File: config.mk
export PLATFORM = asap7
export DESIGN_NAME = fetch_stage
export DESIGN_NICKNAME = d
export VERILOG_FILES = /design/src/rtl/fetch_stage.sv
export SDC_FILE = /design/constraint.sdc
export NUM_CORES = 1
export LEC_CHECK = 0
export BUFFER_PORTS_ARGS = -buffer_cell BUFx3_ASAP7_75t_R
export CAP_MARGIN = 15
export CORE_MARGIN = 1
export CORE_UTILIZATION = 45
export CORNER = TC
export DETAILED_ROUTE_END_ITERATION = 10
export PLACE_DENSITY = 0.78
export SKIP_LAST_GASP = 1
export SYNTH_ARGS = -nofsm -noshare
export SYNTH_HDL_FRONTEND = slang
export SYNTH_SLANG_ARGS = --single-unit
export TNS_END_PERCENT = 5
File: constraint.sdc
# times in ps, capacitances in fF
create_clock -name clk_i -period 345 [get_ports clk_i]
set_clock_uncertainty 15 [all_clocks]
set_input_delay 51.75 -clock clk_i [delete_from_list [all_inputs] [get_ports clk_i]]
set_output_delay 51.75 -clock clk_i [all_outputs]
set_load 2 [all_outputs]
File: src/rtl/fetch_stage.sv
// fetch_stage: PC register, instruction fetch and IF/ID register with stall/flush/redirect and halt past the image.
// Define FETCH_PERF_CNT_EN to add the fetch_cnt_o/stall_cnt_o performance counters.
module fetch_stage #(
  parameter logic [31:0] PC_RESET = 32'd0,
  parameter logic [31:0] PC_LIMIT = 32'd124
) (
  input  logic        clk_i,
  input  logic        rst_i,
  input  logic        stall_i,
  input  logic        flush_i,
  input  logic        redirect_i,
  input  logic [31:0] redirect_pc_i,
  input  logic [31:0] instr_i,
  output logic [31:0] addr_o,
  output logic [31:0] ifid_instr_o,
  output logic [31:0] ifid_pc4_o,
  output logic        ifid_valid_o,
  output logic        halted_o
`ifdef FETCH_PERF_CNT_EN
  ,
  output logic [31:0] fetch_cnt_o,
  output logic [31:0] stall_cnt_o
`endif
);
  typedef enum logic [1:0] {BOOT, RUN, HALT} state_t;
  state_t state, state_nx;
  logic [31:0] pc, pc_nx, instr_nx, pc4_nx, target, pc_inc;
  logic valid_nx, capture, hold;
  assign target = {redirect_pc_i[31:2], 2'b00};
  assign pc_inc = pc + 32'd4;
  assign addr_o = pc;
  assign halted_o = state == HALT;
  always_comb begin
    state_nx = state;
    pc_nx = pc;
    instr_nx = ifid_instr_o;
    pc4_nx = ifid_pc4_o;
    valid_nx = ifid_valid_o;
    capture = 1'b0;
    hold = 1'b0;
    case (state)
      BOOT: begin
        state_nx = RUN;
        pc_nx = redirect_i ? target : pc;
      end
      RUN: begin
        if (redirect_i) begin
          pc_nx = target;
          instr_nx = '0;
          pc4_nx = '0;
          valid_nx = 1'b0;
          state_nx = target > PC_LIMIT ? HALT : RUN;
        end else if (pc > PC_LIMIT) begin
          state_nx = HALT;
          valid_nx = 1'b0;
        end else if (flush_i) begin
          instr_nx = '0;
          pc4_nx = '0;
          valid_nx = 1'b0;
          pc_nx = stall_i ? pc : pc_inc;
        end else if (stall_i) begin
          hold = 1'b1;
        end else begin
          capture = 1'b1;
          instr_nx = instr_i;
          pc4_nx = pc_inc;
          valid_nx = 1'b1;
          pc_nx = pc_inc;
        end
      end
      HALT: begin
        valid_nx = 1'b0;
        if (redirect_i) begin
          pc_nx = target;
          state_nx = target > PC_LIMIT ? HALT : RUN;
        end
      end
      default: state_nx = BOOT;
    endcase
  end
  always_ff @(posedge clk_i or negedge rst_i) begin
    if (!rst_i) begin
      state <= BOOT;
      pc <= PC_RESET;
      ifid_instr_o <= '0;
      ifid_pc4_o <= '0;
      ifid_valid_o <= 1'b0;
    end else begin
      state <= state_nx;
      pc <= pc_nx;
      ifid_instr_o <= instr_nx;
      ifid_pc4_o <= pc4_nx;
      ifid_valid_o <= valid_nx;
    end
  end
`ifdef FETCH_PERF_CNT_EN
  always_ff @(posedge clk_i or negedge rst_i) begin
    if (!rst_i) begin
      fetch_cnt_o <= '0;
      stall_cnt_o <= '0;
    end else begin
      if (capture && fetch_cnt_o != '1) fetch_cnt_o <= fetch_cnt_o + 32'd1;
      if (hold && stall_cnt_o != '1) stall_cnt_o <= stall_cnt_o + 32'd1;
    end
  end
`else
  logic unused_perf;
  assign unused_perf = capture ^ hold;
`endif
endmodule

Word-level counts from Yosys, hierarchy flattened
Index checks and enable logic that the tools add are counted.

word-level totals
  register bits after elaboration = 99
  bits of input ports = 69
  output and inout bits = 98
  logic and storage cells = 48

cells by class
  add/sub/neg operators = 1
  magnitude comparators = 2
  eq/ne operators = 10
  mux-type cells = 22
  reduce and logical (&&, ||, !) cells = 8

operator list
  kind                                                                    count
  32-bit two-way mux                                                      11
  32-bit by 7-bit > comparator with 1-bit output (second input constant)  2
  32-bit case mux with 2 select lines                                     1
  32-bit by 3-bit adder with 32-bit output (second input constant)        1
  3-bit != test (second input constant)                                   3
  2-bit two-way mux                                                       4
  2-bit case mux with 3 select lines                                      1
  5-bit != test (second input constant)                                   1
  1-bit two-way mux                                                       4
  2-bit != test (second input constant)                                   2
  2-bit AND reduction                                                     2
  4-bit AND reduction                                                     1
  2-bit nonzero test                                                      2
  3-bit by 1-bit != test with 1-bit output (second input constant)        1
  3-bit AND reduction                                                     1
  2-bit by 1-bit equality test with 1-bit output (second input constant)  1
  2-bit equality test (second input constant)                             1
  2-bit logical NOT                                                       1
  2-bit by 1-bit != test with 1-bit output (second input constant)        1
  1-bit case mux with 2 select lines                                      1
  2-bit OR reduction                                                      1

Longest topological paths before layout
Gate-level depths: netlist (run 1).

  depth in word-level cells = 5
  gate-level depth with buffers = 9
  depth with buffers taken out = 5

Worst setup path before layout (run 1)
Ideal clock, no wire load.

  path type = register to register
  start = reg state[0]
  end = reg ifid_instr_o[18]
  library setup time = 21.7 ps
  arrival = 268.3 ps
  required time = 308.3 ps
  path slack = 40.0 ps
  cell stages (with the launch flop) = 9
  clock period less this slack = 305.0 ps
  path through = DFFASRHQNx1 INVx1 OA211x2 AO33x2 BUFx6f INVx3 BUFx12f BUFx12f AO32x1

between the ends
  longest elaborated chain between the ends = 2

ends and longest elaborated chain
  element                                         line  RTL
  start, declared                                 26    state_t state, state_nx;
  start signal, assigned                          89    state <= state_nx;
  2-bit by 1-bit equality test with 1-bit output  41    case (state)
  3-bit AND reduction (no line)                   n/a
  end signal, assigned                            91    ifid_instr_o <= instr_nx;
  end, declared                                   15    output logic [31:0] ifid_instr_o,

No other way between the ends.
A chain may end at the register's enable or synchronous reset.

Worst setup path in the final report (run 1)
  start = reg state[0]
  end = reg ifid_instr_o[8]

Same word-level chain as after synthesis.

==> results.toml, run 1 <==
[outcome]
status = "complete, but fails checks"
failed_checks = "negative hold slack"

[power_and_ir_drop]
irDropWorstVdd_v = 0.00270
p_leak_nw = 72.3
power_density_nw_per_um2 = 7860
finalPower_w = 0.000720

[sta]
holdWs_ps = -2.42
min_period_over_period_pct = 93.8
finalHoldViolCount = 1
slew_headroom_pct = 12.2
drv_slew = 0
worst_pin_slew_ps = 281
timing.setup.tns_ps = 0
fmax_ghz = 3.09
setup_ws_ps = 21.2
rsz0062_at_grt = "false"
setup_violations = 0
min_period_ps = 324

[die]
fp.dieW_um = 14.2
core-area_sq_um = 144
die_y_um = 14.2
die_area_sq_um = 201
io-pin-count = 167
start_util_pct = 46.4
row_count = 44

[cells_and_area]
diodes = 0
fill_cells = 709
final_area_sq_um = 91.6
finalNetCount = 821
area_delta_synth_final_pct = 37.5
drive_above_1_share_pct = 37.1

[cts]
clk_pin_slew_ps = 27
cts_resized = 0
clock_latency_ps = 66
cts_tree = "built"
ctsHoldBuffers = 47
clkSinkCount = 95
htree_levels = 3
cts_setup_buffers = 0
numCtsBuffers = 9
clockBufferDepth = 2
root_buffer = "BUFx4"

[flow_run]
max-cap-violations = 0

[worst_setup_path]
cpMaxStageDelayCell = "DFFASRHQNx1"
cp_cell_sequence = "INVx1 -> OA211x2 -> AO33x2 -> INVx3 -> AO32x1"
r2r_slack_ps = 21
arrival_ps = 355
critPathRequiredTime_ps = 376
rr_endpoint = "ifid_instr_o[8]"
max_stage_delay_ps = 82
worstSetupPathType = "reg2reg"
crit_path_max_fanout = 38
rr_startpoint = "state[0]"
cp-end-kind = "register"
reg2regPathDepth = 5
cp-start-kind = "register"

[route]
route.m4.wl_um = 251
via_per_inst = 6.56
drt_iter0_drc = 258
drt-pass1-iter-count = 4
wl_m2_um = 549
drcViolationCount = 0
vias = 5547
ant_nets = 0
wl_mm = 1.65
wl_m3_um = 785
wl_per_cell_um = 1.96

[synthesis]
synthCells = 449
ys.flop_type = "DFFASRHQNx1"
synthDistinctLibCells = 35
synth_seq_cells = 95
synth_commonest_cells = "103 x INVx1, 95 x DFFASRHQNx1, 39 x AO32x1"
yosysMostFrequentCell = "INVx1"
netlist.area_leader.share_pct = 54.0
synthTopCellsByArea = "DFFASRHQNx1 54%, AO32x1 6.8%, INVx1 6.8%, NOR2x1 4.1%, AND4x1 3.2%"
synthesis.area_sq_um = 66.7
ys_async_sr_fraction_pct = 100
synth_seq_area_share_pct = 54.0
synth_top_area_cell = "DFFASRHQNx1"
avgSynthCellArea_sq_um = 0.148
yosys_warnings = 1

[worst_hold_path]
hold_path.class = "in2async"

[global_routing]
grt_pass1_wl_mm = 2.55
grt_start_max_net_pins = 96
grt_overflow_total = 0
grt_pass1_vias = 5163
grt.total_usage_pct = 9.98

[place]
dpl.hpwl_mm = 1.19
dp_slack_ps = 30.1
gp_congestion = 0.584
port_buffers = 160
dpl_cell_area_sq_um = 86.2
[where the power goes]
part | total [W] | switching (W) | internal (W)
registers | 0.000309 | 0.0000297 | 0.000280
logic | 0.000221 | 0.000111 | 0.000110
clock network | 0.000190 | 0.000109 | 0.0000817
[stage by stage]
| stage | utilization [%] | hold WS (ps) | instances |
|---|---|---|---|
| 2_1_floorplan | - | 15.6 | 546 |
| 3_3_place_gp | 60.0 | 44.5 | 778 |
| 3_5_place_dp | 60.0 | 44.4 | 778 |
| 4_1_cts | 63.6 | 0.336 | 841 |
| 5_1_grt | 63.8 | 0.0349 | 845 |
| 6_report | 63.8 | -2.42 | 845 |
[kinds of logic after synthesis]
| group | Yosys count | share of synthesized area (%) |
|---|---|---|
| xor+xnor | 3 | 0.722 |
| simple gates | 108 | 15.2 |
| compound gates | 103 | 18.3 |
| flops | 95 | 54.0 |
| buf+inv | 138 | 11.7 |
| other cells | 2 | 0.131 |
[placed cells by master (no fill, tap or decap), types with 4 or more instances in the layout]
cell type    count
AND3x1           6
BUFx2           51
INVx1          103
DFFASRHQNx1     95
AO21x1          20
OR4x1           11
OR2x2            8
OR3x1           11
AO32x1          39
TIELOx1          4
BUFx3          173
NOR2x1          31
NAND2x1         11
AOI22x1          9
OAI22x1          6
AND4x1          21
TIEHIx1         95
BUFx4            9
BUFx6f           5
OA21x2           8
OA211x2          6
[flip-flops by register name, summed over array words and instances (netlist names)]
register	count
addr_o	30
ifid_pc4_o	30
state	2
ifid_valid_o	1
ifid_instr_o	32
[metal layers]
metal / global-route usage, % / up-vias / part of all wire, %
M2: 22.1 / 2952 / 33
M7: 0 / - / 0
M4: 4.17 / 75 / 15
M6: 0 / 0 / 0
M3: 19.4 / 495 / 47
M5: 3.49 / 0 / 4.1
M1: - / 2025 / -
[how the worst max path moves through the flow]
stage,startpoint,end,slack (ps)
5_1_grt,state[0],ifid_instr_o[27],16
6_report,state[0],ifid_instr_o[8],21
2_1_floorplan,state[0],ifid_instr_o[18],40
3_5_place_dp,state[0],ifid_instr_o[28],30
3_3_place_gp,state[0],ifid_instr_o[14],36
4_1_cts,state[0],ifid_instr_o[12],30
[critical path: cells and delay by family (launching register included)]
kind	cells	cell delay (ps)
buffers and inverters	2	66
DFF	1	82
AOI/OAI and AO/OA	3	133
[area by class of cell]
| cell class | count | area (sq um) | share of cell area [%] |
|---|---|---|---|
| flip-flops and latches | 95 | 36.0 | 39.3 |
| multi-input cells | 214 | 22.8 | 24.9 |
| repair buffers | 229 | 19.6 | 21.4 |
| inverters | 104 | 4.58 | 5.00 |
| tie cells | 99 | 4.33 | 4.72 |
| well taps | 88 | 2.57 | 2.80 |
| clock buffers | 12 | 1.44 | 1.57 |
| clock inverters | 4 | 0.335 | 0.366 |
Power figures use the tool's default switching activity.
==> run 2, diff against run 1 <==
Settings changed: CELL_PAD_IN_SITES_DETAIL_PLACEMENT set to 0, CELL_PAD_IN_SITES_GLOBAL_PLACEMENT set to 1, CORE_UTILIZATION 45 to 41, CTS_BUF_LIST set to BUFx16f_ASAP7_75t_R, PLACE_DENSITY 0.78 to 0.88.
==> results.toml, run 2 (synthesized netlist as in run 1, its figures left out) <==
[sta]
min_period_over_period_pct = 97.9
rsz0062_at_grt = "false"
fmax_ghz = 2.96
worst_pin_slew_ps = 156
finalHoldViolCount = 0
holdWs_ps = 9.22
drv_slew = 0
slew_headroom_pct = 51.2
setup_ws_ps = 7.30
timing.setup.tns_ps = 0
setup_violations = 0
min_period_ps = 338

[cells_and_area]
largest_reg_flops = 32
finalNetCount = 775
mostFrequentLayoutCells = "181 x BUFx3, 103 x INVx1, 95 x DFFASRHQNx1, 95 x TIEHIx1, 39 x AO32x1"
drive_above_1_share_pct = 33.1
final_common_cell = "BUFx3"
regMostFlops = "ifid_instr_o"
area_delta_synth_final_pct = 34.7
finalNonFillerCells = 803
diodes = 0

[cts]
clkSinkCount = 95
ctsHoldBuffers = 1
cts_tree = "built"
root_buffer = "BUFx16f"
numCtsBuffers = 9
cts_resized = 0
cts_setup_buffers = 0
clock_latency_ps = 48
clk_pin_slew_ps = 15
htree_levels = 3
clockBufferDepth = 2

[worst_setup_path]
r2r_slack_ps = 7
cp-start-kind = "register"
reg2regPathDepth = 5
cpMaxStageDelayCell = "DFFASRHQNx1"
cp-end-kind = "register"
worstSetupPathType = "reg2reg"
arrival_ps = 350
rr_endpoint = "ifid_valid_o"
cp_cell_sequence = "AND4x1 -> AND3x1 -> AND2x2 -> AND3x2 -> AO32x1"
max_stage_delay_ps = 72
rr_startpoint = "addr_o[26]"
crit_path_max_fanout = 36
critPathRequiredTime_ps = 358

[place]
gp_congestion = 0.574
dp_slack_ps = 18.2
dp_cells = 786
port_buffers = 160
dpl.hpwl_mm = 1.24

[die]
core-area_sq_um = 158
io-pin-count = 167
start_util_pct = 42.3
die_y_um = 14.8
fp.dieW_um = 14.8
die_area_sq_um = 218
row_count = 46

[worst_hold_path]
hold_end = "ifid_instr_o[24]"
worstHoldPathCells = 2
hold_path.class = "in2reg"
hp-start = "instr_i[24]"

[global_routing]
grt_start_max_net_pins = 69
grt.total_usage_pct = 9.10
grt_pass1_wl_mm = 2.49
grt_pass1_vias = 4855
grt_overflow_total = 0

[route]
drt-pass1-iter-count = 4
route.m4.wl_um = 234
via_per_inst = 6.64
wl_m3_um = 741
vias = 5330
wl_mm = 1.63
drcViolationCount = 0
top_layer = "M5"
wl_m2_um = 587
ant_nets = 0
wl_per_cell_um = 2.03
drt_iter0_drc = 85

[power_and_ir_drop]
p_leak_nw = 71.7
power_density_nw_per_um2 = 9400
irDropWorstVdd_v = 0.00296

[outcome]
status = "finished, final reports clean"

[flow_run]
max-cap-violations = 0
[run 2: cell count changes in the layout (fill, tap and decap cells not counted), moves of 4 or more]
cell     delta
BUFx6f      -4
BUFx16f     +9
BUFx2      -50
BUFx3       +8
INVx2       +5
BUFx4       -9
[run 2: how the worst max path moves through the flow]
stage / start / endpoint / slack [ps] / cells after the start
6_report: addr_o[26] / ifid_valid_o / 7 / 5
3_5_place_dp: addr_o[30] / ifid_valid_o / 18 / 5
3_3_place_gp: addr_o[12] / ifid_valid_o / 22 / 5
5_1_grt: addr_o[30] / ifid_valid_o / 2 / 5
2_1_floorplan: state[0] / ifid_instr_o[18] / 40 / 8
4_1_cts: addr_o[30] / ifid_valid_o / 19 / 5
[run 2: where the power goes]
group          switching, W  internal [W]
clock              0.000130      0.000186
sequential        0.0000264      0.000283
combinational      0.000113      0.000106
[run 2: area by class of cell]
class                   instances  area [sq um]
inverters                     104          4.58
multi-input cells             214          22.8
repair buffers                183          16.1
clock inverters                 7         0.496
tie cells                      99          4.33
flip-flops and latches         95          36.0
clock buffers                   9          2.89
fillers                       822          67.8
well taps                      92          2.68
[run 2: per-layer routing]
metal | GRT usage, % | vias to the layer above
M1 | - | 1933
M2 | 21.1 | 2920
M3 | 16.8 | 403
M4 | 3.84 | 74
M5 | 3.28 | 0
M6 | 0 | 0
M7 | 0 | -
[run 2: critical path, delay by kind of cell, from the launching register on]
| family | cells | cell delay (ps) |
|---|---|---|
| AO/OA/AOI/OAI | 1 | 46 |
| flip-flops | 1 | 72 |
| AND/OR/NAND/NOR | 4 | 166 |
[run 2: stage by stage]
step           utilization, %  power, W  cell area [sq um]
2_1_floorplan               -  0.000429               70.9
3_3_place_gp             54.8  0.000531               86.4
3_5_place_dp             54.8  0.000533               86.4
4_1_cts                  57.0  0.000848               89.8
5_1_grt                  57.0  0.000871               89.8
6_report                 57.0  0.000845               89.8
